$ cat config.mk
export PLATFORM = asap7
export DESIGN_NAME = injetor_seq
export DESIGN_NICKNAME = d
export VERILOG_FILES = /design/src/rtl/injetor_seq_pkg.sv /design/src/rtl/injetor_lfsr.sv /design/src/rtl/injetor_seq.sv
export SDC_FILE = /design/constraint.sdc
export NUM_CORES = 1
export LEC_CHECK = 0
export ABC_AREA = 1
export BUFFER_PORTS_ARGS = -buffer_cell BUFx2_ASAP7_75t_R
export CAP_MARGIN = 20
export CORE_ASPECT_RATIO = 2
export CORE_UTILIZATION = 40
export CORNER = WC
export CTS_CLUSTER_DIAMETER = 8
export CTS_CLUSTER_SIZE = 28
export DETAILED_ROUTE_END_ITERATION = 12
export GPL_ROUTABILITY_DRIVEN = 0
export SLEW_MARGIN = 10
export SYNTH_ARGS = -nofsm -noshare
export SYNTH_HDL_FRONTEND = slang
export SYNTH_SLANG_ARGS = --single-unit
$ cat constraint.sdc
# times in ps, capacitances in fF
create_clock -name clk -period 940 [get_ports clk]
set_input_delay 94 -clock clk [delete_from_list [all_inputs] [get_ports clk]]
set_output_delay 94 -clock clk [all_outputs]
set_load 2 [all_outputs]
$ cat src/rtl/injetor_seq_pkg.sv
// Shared definitions for the pipelined Hamming(15,11) error injector:
// mode encodings, LFSR constants and the Galois step function.
package injetor_seq_pkg;

  localparam int          HAM_W        = 15;
  localparam int          HAM_IDXW     = 4;
  localparam logic [15:0] DEFAULT_SEED = 16'hACE1;
  // Toggle mask for x^16+x^14+x^13+x^11+1 in right-shifting Galois form.
  localparam logic [15:0] LFSR_POLY    = 16'hB400;

  typedef enum logic [1:0] {
    MODO_NONE   = 2'b00,
    MODO_SINGLE = 2'b01,
    MODO_DOUBLE = 2'b10,
    MODO_LFSR   = 2'b11
  } modo_e;

  function automatic logic [15:0] lfsr_next(input logic [15:0] cur);
    lfsr_next = {1'b0, cur[15:1]} ^ (cur[0] ? LFSR_POLY : 16'h0000);
  endfunction

endpackage

$ cat src/rtl/injetor_lfsr.sv
// 16-bit Galois LFSR that steps only when enabled; exposes the low index bits.
module injetor_lfsr
  import injetor_seq_pkg::*;
#(
  parameter logic [15:0] SEED = DEFAULT_SEED,
  parameter int          IDXW = HAM_IDXW
) (
  input  logic            clk,
  input  logic            rst,
  input  logic            en,
  output logic [IDXW-1:0] low
);

  logic [15:0] state;

  // NOTE: sequential state uses non-blocking assignments so every register
  // samples pre-edge values, independent of block ordering.
  always_ff @(posedge clk or posedge rst) begin
    if (rst)     state <= SEED;
    else if (en) state <= lfsr_next(state);
  end

  assign low = state[IDXW-1:0];

endmodule

$ cat src/rtl/injetor_seq.sv
// Pipelined Hamming error injector: one-register valid/ready stage that flips
// zero, one or two bits per accepted word according to mode and period.
module injetor_seq
  import injetor_seq_pkg::*;
#(
  parameter int          W    = HAM_W,
  parameter int          IDXW = HAM_IDXW,
  parameter logic [15:0] SEED = DEFAULT_SEED
) (
  input  logic            clk,
  input  logic            rst,
  input  logic            in_valid,
  output logic            in_ready,
  input  logic [W-1:0]    entrada,
  input  logic            erro,
  input  logic [1:0]      modo,
  input  logic [IDXW-1:0] n,
  input  logic [IDXW-1:0] m,
  input  logic [7:0]      periodo,
  output logic            out_valid,
  input  logic            out_ready,
  output logic [W-1:0]    saida,
  output logic            injetado,
  output logic [15:0]     total_erros
);

  logic            accept;
  logic            fire;
  logic [7:0]      cnt;
  logic [7:0]      cnt_next;
  logic [7:0]      last;
  logic [W-1:0]    mask;
  logic [IDXW-1:0] lfsr_low;
  logic [IDXW-1:0] rnd_idx;

  assign in_ready = !out_valid || out_ready;
  assign accept   = in_valid && in_ready;

  injetor_lfsr #(.SEED(SEED), .IDXW(IDXW)) u_lfsr (
    .clk (clk),
    .rst (rst),
    .en  (accept && (modo_e'(modo) == MODO_LFSR)),
    .low (lfsr_low)
  );

  // Out-of-range indices produce an empty mask rather than wrapping.
  function automatic logic [W-1:0] bit_at(input logic [IDXW-1:0] idx);
    bit_at = '0;
    if (int'(idx) < W) bit_at[idx] = 1'b1;
  endfunction

  // NOTE: every always_comb output gets a default first, so no path can
  // leave a signal unassigned and infer a latch.
  always_comb begin
    last     = ((periodo == 8'd0) ? 8'd1 : periodo) - 8'd1;
    fire     = 1'b0;
    cnt_next = 8'd0;
    if (erro) begin
      if (cnt == last)     fire     = 1'b1;
      else if (cnt < last) cnt_next = cnt + 8'd1;
    end

    rnd_idx = lfsr_low;
    if (int'(rnd_idx) >= W) rnd_idx = rnd_idx - IDXW'(W);

    mask = '0;
    if (fire) begin
      case (modo_e'(modo))
        MODO_SINGLE: mask = bit_at(n);
        MODO_DOUBLE: mask = bit_at(n) | bit_at(m);
        MODO_LFSR:   mask = bit_at(rnd_idx);
        default:     mask = '0;
      endcase
    end
  end

  always_ff @(posedge clk or posedge rst) begin
    if (rst) begin
      out_valid   <= 1'b0;
      saida       <= '0;
      injetado    <= 1'b0;
      total_erros <= 16'h0000;
      cnt         <= 8'd0;
    end else if (accept) begin
      out_valid <= 1'b1;
      saida     <= entrada ^ mask;
      injetado  <= |mask;
      cnt       <= cnt_next;
      if ((|mask) && (total_erros != 16'hFFFF)) total_erros <= total_erros + 16'd1;
    end else if (out_ready) begin
      out_valid <= 1'b0;
    end
  end

endmodule

==> results of run 1 <==
==> kinds of logic after synthesis <==
| group | after synthesis | share of synthesized area, % |
|---|---|---|
| buf+inv | 113 | 8.133 |
| fa+ha+maj | 2 | 0.3802 |
| flops | 57 | 31.31 |
| compound gates | 110 | 18.19 |
| other cells | 1 | 0.06337 |
| xor+xnor | 46 | 10.90 |
| simple gates | 218 | 31.03 |
==> layout make-up <==
type,count,area (µm²)
Multi-Input combinational cell,376,41.76
Sequential cell,57,21.61
Tie cell,57,2.493
Fill cell,953,88.03
Inverter,97,4.389
Clock buffer,14,1.823
Clock inverter,1,0.07290
Timing Repair Buffer,74,5.395
Tap cell,136,3.966
==> how the worst min path moves through the flow <==
stage	from	cells after the start	slack, ps	end
2_1_floorplan	total_erros[15]	1	78	total_erros[15]
3_3_place_gp	total_erros[15]	1	81	total_erros[15]
3_5_place_dp	total_erros[15]	1	83	total_erros[15]
4_1_cts	in_valid	2	30	out_valid
5_1_grt	in_valid	2	28	out_valid
6_report	in_valid	2	35	out_valid
==> flip-flops by register name, summed over array words and instances, names as in the netlist <==
register,flops
out_valid,1
u_lfsr.state,16
injetado,1
cnt,8
saida,15
total_erros,16
==> synthesized netlist by cell type (all sizes together) (4+ instances only) <==
master / number / area, µm²
AND2: 20 / 1.750
AND3: 30 / 2.624
AND4: 4 / 0.4228
AO21: 32 / 2.799
AOI21: 19 / 2.216
AOI211: 8 / 1.400
BUF: 16 / 1.254
DFFASRHQN: 57 / 21.61
INV: 97 / 4.359
NAND2: 47 / 4.695
NAND3: 6 / 1.225
NOR2: 79 / 7.144
NOR3: 7 / 1.254
OA21: 7 / 0.7144
OAI21: 38 / 4.432
OR3: 17 / 1.487
OR4: 4 / 0.4082
XNOR2: 4 / 0.6415
XOR2: 42 / 6.882
==> through the flow <==
| stage | setup slack (ps) | util [%] | hold WS, ps | power [mW] | instances |
|---|---|---|---|---|---|
| floorplan | 289.8 | - | 77.68 | 0.1190 | 603 |
| detailed placement | 174.6 | 46.96 | 82.51 | 0.1295 | 797 |
| global placement | 189.3 | 46.96 | 81.00 | 0.1289 | 797 |
| finish | 231.8 | 48.07 | 34.72 | 0.1767 | 812 |
| global route | 190.0 | 48.07 | 27.88 | 0.1839 | 812 |
| CTS | 223.7 | 48.07 | 29.98 | 0.1784 | 812 |
==> routing by layer <==
layer / global-route usage (%) / share of wire [%] / wire length (µm)
M5: 3.435 / 5.5 / 77
M7: 0 / 0 / 0
M6: 0 / 0 / 0
M2: 13.04 / 30 / 427
M4: 1.875 / 4.5 / 64
M3: 18.34 / 60 / 841
==> report_power, final <==
group	total (mW)	leakage, nW	switching, mW	internal, mW
clock	0.0484	33.4	0.0200	0.0283
sequential	0.0665	135	0.00867	0.0577
combinational	0.0619	632	0.0342	0.0270
==> summary.txt, run 1 <==
Status
  – Status: completed

Clock tree
  – Clock Tree Buf Depth: 2
  – H-tree depth: 3
  – Post-CTS setup buffers: 0
  – Clk sinks: 57
  – CTS tree: done
  – Worst-Skew Late Latency: 90 ps
  – PostCTS Resize Cnt: 0
  – CTS Hold Buffers Added: 0
  – Clock root buffer: BUFx4
  – Clk slew on worst S/H paths: 29 ps
  – Num CTS Buffers: 9

STA
  – Min cycle time layout: 708.2 ps
  – Fmax: 1.412 GHz
  – RSZ-0062 raised after global routing: no
  – Hold Vio Cnt, Final: 0
  – Total negative slack: 0 ps
  – Fin Clk Skew: 5.952 ps
  – Final setup violation count: 0
  – Max-slew violation count: 0
  – Max_slew headroom: 36.91%
  – Slew of the pin with the lowest slew margin: 201.9 ps
  – Final Cycle Share: 75.34%

Drt
  – Total Wirelength: 1411 µm
  – Via/cell ratio: 5.856
  – Drt first-iter violations: 35
  – Drt first pass iters: 3
  – Vias: 4755
  – Drc violations: 0
  – Drt wl/cell: 1.738 µm
  – Post-route ant nets: 0

Floorplanning
  – Die Width: 11.29 µm
  – Die ar.: 232.3 µm²
  – Number of I/O pins: 72
  – Starting Density: 40.71%
  – Die Y: 20.58 µm
  – Core Area: 169.5 µm²
  – Row count: 68

Finish
  – Share of layout cells above drive strength 1: 27.22%
  – P&R area growth vs syn: 18.08%
  – Most common cell after layout, fill and taps aside: INVx1
  – Nets: 710
  – Design Area, Final: 81.50 µm²
  – Most frequent cells in the layout: 89 x INVx1, 75 x NOR2x1, 74 x BUFx2
  – Antenna Cells: 0

Yosys
  – Sequential-to-total area share from yosys stat: 31.31%
  – Synthesized area per cell: 0.1262 µm²
  – Synth cell types: 37
  – Ys flop type: DFFASRHQNx1
  – Flops & latches, synth: 57
  – Asr flop ratio synth: 100.0%
  – Synth Cell Area: 69.02 µm²
  – Synth warnings: 1
  – Gate Count Post-Synth: 547

Worst setup path
  – Slowest CP cell: DFFASRHQNx1
  – Crit end category: register
  – CP arrival: 768 ps
  – Worst R2R Start: total_erros[0]
  – Critical path origin: total_erros[0]
  – CP max stage delay: 98 ps
  – Delay-heaviest family, CP: simple AND/OR/NAND/NOR gates
  – Worst r2r path cells: 16
  – Crit. path cell count: 16
  – R2r setup slk: 232 ps
  – FF-to-FF End: total_erros[5]
  – Data required time at the worst endpoint: 1000 ps
  – CP max FO: 10
  – Cell chain of the critical path: INVx2 > NAND2x1 > NOR2x1 > NAND2x1 > NOR2x1 > AND2x2 > NAND2x1 > NOR2x1 > NAND2x1 > NOR2x1 > AND3x1 > AOI21x1 > INVx3 > AOI21x1 > NAND2x1 > NAND2x2
  – Kind of critical path: register to register
  – CP endpoint: total_erros[5]
  – CP Launch Type: register
  – Crit path top cell by count: NAND2x1
  – Buf/Inv on CP: 2

Flow run
  – Max Cap Viol: 0

GRT
  – Vias in the first global route: 4645
  – First-pass GRT wire length: 2247 µm
  – Largest net degree at the start of global routing: 41
  – Global route overflow: 0
  – Tot GR Track Use: 7.682%

Worst hold path
  – HP Class: input pin to register

Place
  – Post-DP HPWL: 1179 µm
  – Placed inst area: 79.61 µm²
  – PortBufs: 71

Power
  – Worst VDD drop: 0.7183 mV
  – Pwr Density: 2168 nW/µm²
  – Leakage: 800.5 nW
Note: power is estimated with default switching activity, not from simulation.
==> run 2: changes to the inputs <==
- clock period: 940 -> 670 ps (I/O delays scaled with it)
==> summary.txt, run 2 (same netlist as run 1, synthesis figures left out) <==
Status
  – Status: completed

Clock tree
  – Worst-Skew Late Latency: 90 ps
  – Clock Tree Buf Depth: 2
  – CTS tree: done
  – Clock root buffer: BUFx4
  – Clk slew on worst S/H paths: 30 ps
  – H-tree depth: 3
  – PostCTS Resize Cnt: 0
  – Clk sinks: 57
  – Num CTS Buffers: 9

Worst setup path
  – CP Launch Type: register
  – Slowest CP cell: DFFASRHQNx1
  – Cell chain of the critical path: INVx2 > NAND2x1 > NOR2x1 > NAND2x1 > NOR2x1 > AND2x2 > NAND2x1 > NOR2x1 > NAND2x1 > NOR2x1 > AND3x1 > AOI21x1 > INVx3 > AOI21x1 > BUFx6f > NAND2x1 > NAND2x2
  – Crit end category: register
  – CP max stage delay: 99 ps
  – CP arrival: 696 ps
  – Crit path top cell by count: NAND2x1
  – CP max FO: 10
  – Worst r2r path cells: 17
  – Data required time at the worst endpoint: 731 ps
  – Kind of critical path: register to register

Drt
  – Post-route ant nets: 0
  – WL M3: 859 µm
  – Drt first pass iters: 3
  – Vias: 4780
  – Via/cell ratio: 5.829
  – Drc violations: 0
  – Total Wirelength: 1412 µm
  – Drt first-iter violations: 43
  – M2 wire length: 428 µm
  – Top Metal Used: M5
  – Drt wl/cell: 1.722 µm
  – Routed wl M4: 53 µm

STA
  – Total negative slack: 0 ps
  – Final WS setup: 35.01 ps
  – Final Cycle Share: 94.78%
  – Slew of the pin with the lowest slew margin: 189.7 ps
  – Fmax: 1.575 GHz
  – Min cycle time layout: 635.0 ps
  – Hold Vio Cnt, Final: 0
  – Fin Clk Skew: 5.680 ps
  – Max-slew violation count: 0
  – Max_slew headroom: 40.72%
  – Final setup violation count: 0
  – RSZ-0062 raised after global routing: no

Finish
  – P&R area growth vs syn: 19.05%
  – Final core utilization: 48.47%
  – Most frequent cells in the layout: 89 x INVx1, 79 x BUFx2, 75 x NOR2x1
  – Antenna Cells: 0
  – Nets: 718
  – Design Area, Final: 82.17 µm²
  – Most common cell after layout, fill and taps aside: INVx1
  – Share of layout cells above drive strength 1: 28.07%
  – Largest regs: total_erros x16, u_lfsr.state x16, saida x15

Floorplanning
  – Core Area: 169.5 µm²
  – Die Y: 20.58 µm
  – Die Width: 11.29 µm
  – Number of I/O pins: 72
  – Row count: 68
  – Die ar.: 232.3 µm²
  – Starting Density: 40.71%

Power
  – Final Total Pwr: 0.2455 mW
  – Leakage: 815.9 nW
  – Pwr Density: 2988 nW/µm²
  – Worst VDD drop: 0.9315 mV

GRT
  – Global route overflow: 0
  – Largest net degree at the start of global routing: 38
  – First-pass GRT wire length: 2305 µm
  – Tot GR Track Use: 7.807%
  – Vias in the first global route: 4895

Flow run
  – Max Cap Viol: 0

Place
  – PortBufs: 71
  – Post-DP HPWL: 1198 µm
  – Place WS: -12.49 ps
  – Placed inst area: 80.15 µm²

Worst hold path
  – HP Class: input pin to register
  – Hold Crit Depth: 3
[run 2: final timing paths]
check	startpoint	to	slack (ps)
max in group asynchronous	rst	saida[0]	478
setup reg to reg	total_erros[0]	total_erros[5]	35
setup / recovery	total_erros[0]	total_erros[5]	35
hold / removal	out_ready	out_valid	12
hold reg to reg	total_erros[15]	total_erros[15]	83
min in group asynchronous	rst	total_erros[2]	18
[run 2: cell type report]
cell class	count	area (µm²)
well taps	136	3.966
clock inverters	1	0.08748
clock buffers	14	1.720
tie cells	57	2.493
repair buffers	82	6.153
inverters	97	4.389
flip-flops and latches	57	21.61
fillers	940	87.36
multi-input cells	376	41.76
[run 2: layer usage]
metal / vias to the layer above / global-route usage (%)
M4: 68 / 1.433
M5: 0 / 3.452
M1: 1928 / -
M2: 2621 / 13.12
M7: - / 0
M3: 163 / 19.10
M6: 0 / 0
[run 2: power breakdown]
group	switching, mW	internal, mW
registers	0.0115	0.0809
clock network	0.0277	0.0371
logic	0.0489	0.0387
total	0.0880	0.157
[run 2: per-stage QoR]
step,hold slack [ps],cells
floorplan,73.63,603
global placement,81.22,803
detailed placement,82.31,803
CTS,2.048,818
global route,7.009,820
finish,12.15,820
[run 2: timing repair]
item | CTS | global route
endpoints found under the hold margin | 0 | 1
endpoints found under the setup margin | 0 | 6
setup buffers | 0 | 1
hold buffers | 0 | 1
[run 2: critical path, delay by kind of cell, from the launching register on]
| family | cells | cell delay (ps) |
|---|---|---|
| flops | 1 | 99 |
| buf+inv | 3 | 100 |
| simple gates | 12 | 343 |
| compound gates | 2 | 61 |
==> run 3: changes to the inputs <==
- ABC_AREA: 1 -> not set
- GPL_ROUTABILITY_DRIVEN: 0 -> not set
- SYNTH_HIERARCHICAL: not set -> 1
- SYNTH_MINIMUM_KEEP_SIZE: not set -> 0
==> summary.txt, run 3 <==
Finish
  – Reg area: 21.61 µm²
  – Design Area, Final: 73.29 µm²
  – Most frequent cells in the layout: 85 x BUFx2, 82 x INVx1, 57 x DFFASRHQNx1, 57 x TIEHIx1, 41 x OA21x2
  – Fillers: 841
  – Multi-input logic area: 33.64 µm²
  – Most common cell after layout, fill and taps aside: BUFx2
  – Share of layout cells above drive strength 1: 36.02%
  – Largest regs: total_erros x16, u_lfsr/state x16, saida x15
  – Antenna Cells: 0
  – Nets: 641
  – Final non-filler cell total: 736
  – P&R area growth vs syn: 19.12%

Yosys
  – Synth warnings: 33
  – Largest family of logic cells by synthesized area: simple AND/OR/NAND/NOR gates
  – Sequential-to-total area share from yosys stat: 35.12%
  – Simple-gate area share of the yosys netlist: 26.04%
  – Share of the synthesized area in the top cell type: 35.12%
  – Synthesized area per cell: 0.1277 µm²
  – Adder-cell share of the synthesized area: 0.2133%
  – Asr flop ratio synth: 100.0%
  – Ys flop type: DFFASRHQNx1
  – Most frequent cell after synthesis: INVx1
  – Synth cell types: 30
  – Largest area contributor in the netlist: DFFASRHQNx1
  – Post-synthesis xor/xnor area fraction: 10.85%
  – Gate Count Post-Synth: 482
  – Compound-Gate Fraction of Synth Area: 17.54%
  – Synth top cells by count: 83 x INVx1, 57 x DFFASRHQNx1, 41 x OA21x2
  – Synth Cell Area: 61.53 µm²
  – Flops & latches, synth: 57
  – Leading post-synthesis cells by cell area: DFFASRHQNx1 35%, OA21x2 6.8%, INVx1 5.9%, XNOR2x2 5.2%, XNOR2x1 5.1%

Worst setup path
  – Data required time at the worst endpoint: 732 ps
  – Kind of critical path: register to register
  – Crit end category: register
  – Crit path top cell by count: OR4x1
  – CP max FO: 15
  – Slowest CP cell: DFFASRHQNx1
  – Cell chain of the critical path: OR4x1 > OR2x2 > OR4x1 > OR5x1 > OR3x1 > OR3x2 > AND5x1 > XNOR2x2
  – CP arrival: 702 ps
  – CP Launch Type: register
  – CP max stage delay: 109 ps

STA
  – Max-slew violation count: 0
  – Final Cycle Share: 95.52%
  – RSZ-0062 raised after global routing: no
  – Hold Vio Cnt, Final: 0
  – Hold Worst Slack: 18.29 ps
  – Total negative slack: 0 ps
  – Min cycle time layout: 640.0 ps
  – Final setup violation count: 0
  – Max_slew headroom: 18.14%
  – Slew of the pin with the lowest slew margin: 261.9 ps
  – Fmax: 1.563 GHz
  – Fin Clk Skew: 6.302 ps

Drt
  – Total Wirelength: 1338 µm
  – M2 wire length: 410 µm
  – Routed wl M4: 74 µm
  – Drt first-iter violations: 108
  – Drt wl/cell: 1.818 µm
  – Drt first pass iters: 4
  – Via/cell ratio: 6.280
  – Drc violations: 0
  – Top Metal Used: M5
  – WL M3: 795 µm
  – Post-route ant nets: 0
  – Vias: 4622

Power
  – Register share of total power: 38.4%
  – Leakage: 714.9 nW
  – Final Total Pwr: 0.2323 mW
  – Power share of the combinational group: 32.8%
  – P_int: 0.1539 mW
  – Sw frac: 33.47%
  – Clock power share: 28.8%
  – Worst VDD drop: 1.138 mV
  – Pwr Density: 3170 nW/µm²
  – Net Sw Power: 0.07775 mW

Floorplanning
  – Starting Density: 40.96%
  – Row count: 64
  – Die ar.: 210.4 µm²
  – Number of I/O pins: 72
  – Die Width: 10.77 µm
  – Core Area: 150.2 µm²
  – Die Y: 19.54 µm

GRT
  – First-pass GRT wire length: 2195 µm
  – Largest net degree at the start of global routing: 33
  – Tot GR Track Use: 8.225%
  – Global route overflow: 0
  – Vias in the first global route: 4578

Flow run
  – Max Cap Viol: 0

Clock tree
  – Num CTS Buffers: 9
  – H-tree depth: 3
  – Worst-Skew Late Latency: 90 ps
  – Clk sinks: 57
  – Post-CTS setup buffers: 0
  – Clock Tree Buf Depth: 2
  – CTS tree: done
  – Clk slew on worst S/H paths: 32 ps
  – Clock root buffer: BUFx4

Place
  – Placed cell count: 719
  – PortBufs: 71
  – Routability cong.: 0.5577
  – Placed inst area: 71.31 µm²
  – Post-DP HPWL: 1082 µm

Status
  – Status: completed

Worst hold path
  – HP Class: input pin to register
[run 3: cell count changes after synthesis, sizes merged, moves of 16 or more]
cell   change
OA211     +19
OA21      +34
OR2       +16
NAND2     -20
NOR2      -65
AND4      +16
XNOR2     +34
AND3      -18
OR5       +24
OAI21     -33
XOR2      -40
[run 3: cell type report]
class                   count  share of cell area [%]
inverters                  83                   4.973
well taps                 128                   5.092
clock buffers              13                   2.248
clock inverters             3                  0.3382
repair buffers             86                   8.574
tie cells                  57                   3.402
multi-input cells         309                   45.89
flip-flops and latches     57                   29.48
[run 3: timing repair]
action                                  4_1_cts  5_1_grt
endpoints found under the setup margin        0        5
resized for setup                             0        1
hold buffers                                  1        0
hold endpoints to repair                      3        0
[run 3: path summary, 6_finish.rpt]
| kind | start | endpoint | slack, ps | cells past startpoint |
|---|---|---|---|---|
| max | total_erros[3] | total_erros[13] | 30 | 8 |
| min | entrada[8] | saida[8] | 18 | 3 |
| max reg2reg | total_erros[3] | total_erros[13] | 30 | 8 |
| min reg2reg | total_erros[4] | total_erros[4] | 90 | 1 |
| max in group asynchronous | rst | total_erros[14] | 466 | 4 |
| min in group asynchronous | rst | u_lfsr/state[3] | 22 | 3 |
[run 3: power by group through the flow]
stage                     clock (mW)  sequential [mW]  combinational, mW
after floorplan                    0           0.0909             0.0616
final                         0.0668           0.0893             0.0762
after CTS                     0.0679           0.0894             0.0764
after detailed placement           0           0.0912             0.0760
after global placement             0           0.0909             0.0754
after global routing          0.0706           0.0901             0.0805
[run 3: cells by family (layout without fill, tap and decap cells)]
logic type	Yosys count	in the layout
compound gates	104	104
fa+ha+maj	1	1
xor+xnor	40	40
buf+inv	114	185
other cells	2	57
flops	57	57
simple gates	164	164
[run 3: critical path: cells and delay by family, from the launching register on]
kind	cells	cell delay, ps
AND/OR/NAND/NOR	7	457
flip-flops	1	109
XOR/XNOR	1	43
[run 3: stage by stage]
| stage | utilization [%] | setup WS, ps |
|---|---|---|
| 5_1_grt | 48.79 | 13.60 |
| 4_1_cts | 48.78 | 8.937 |
| 2_1_floorplan | - | 25.59 |
| 3_5_place_dp | 47.47 | 15.52 |
| 3_3_place_gp | 47.47 | 18.32 |
| 6_report | 48.79 | 30.03 |
[run 3: metal layers]
| layer | global-route usage, % | vias to the layer above |
|---|---|---|
| M1 | - | 1814 |
| M3 | 19.64 | 223 |
| M6 | 0 | 0 |
| M2 | 14.60 | 2529 |
| M7 | 0 | - |
| M5 | 3.154 | 0 |
| M4 | 1.914 | 56 |
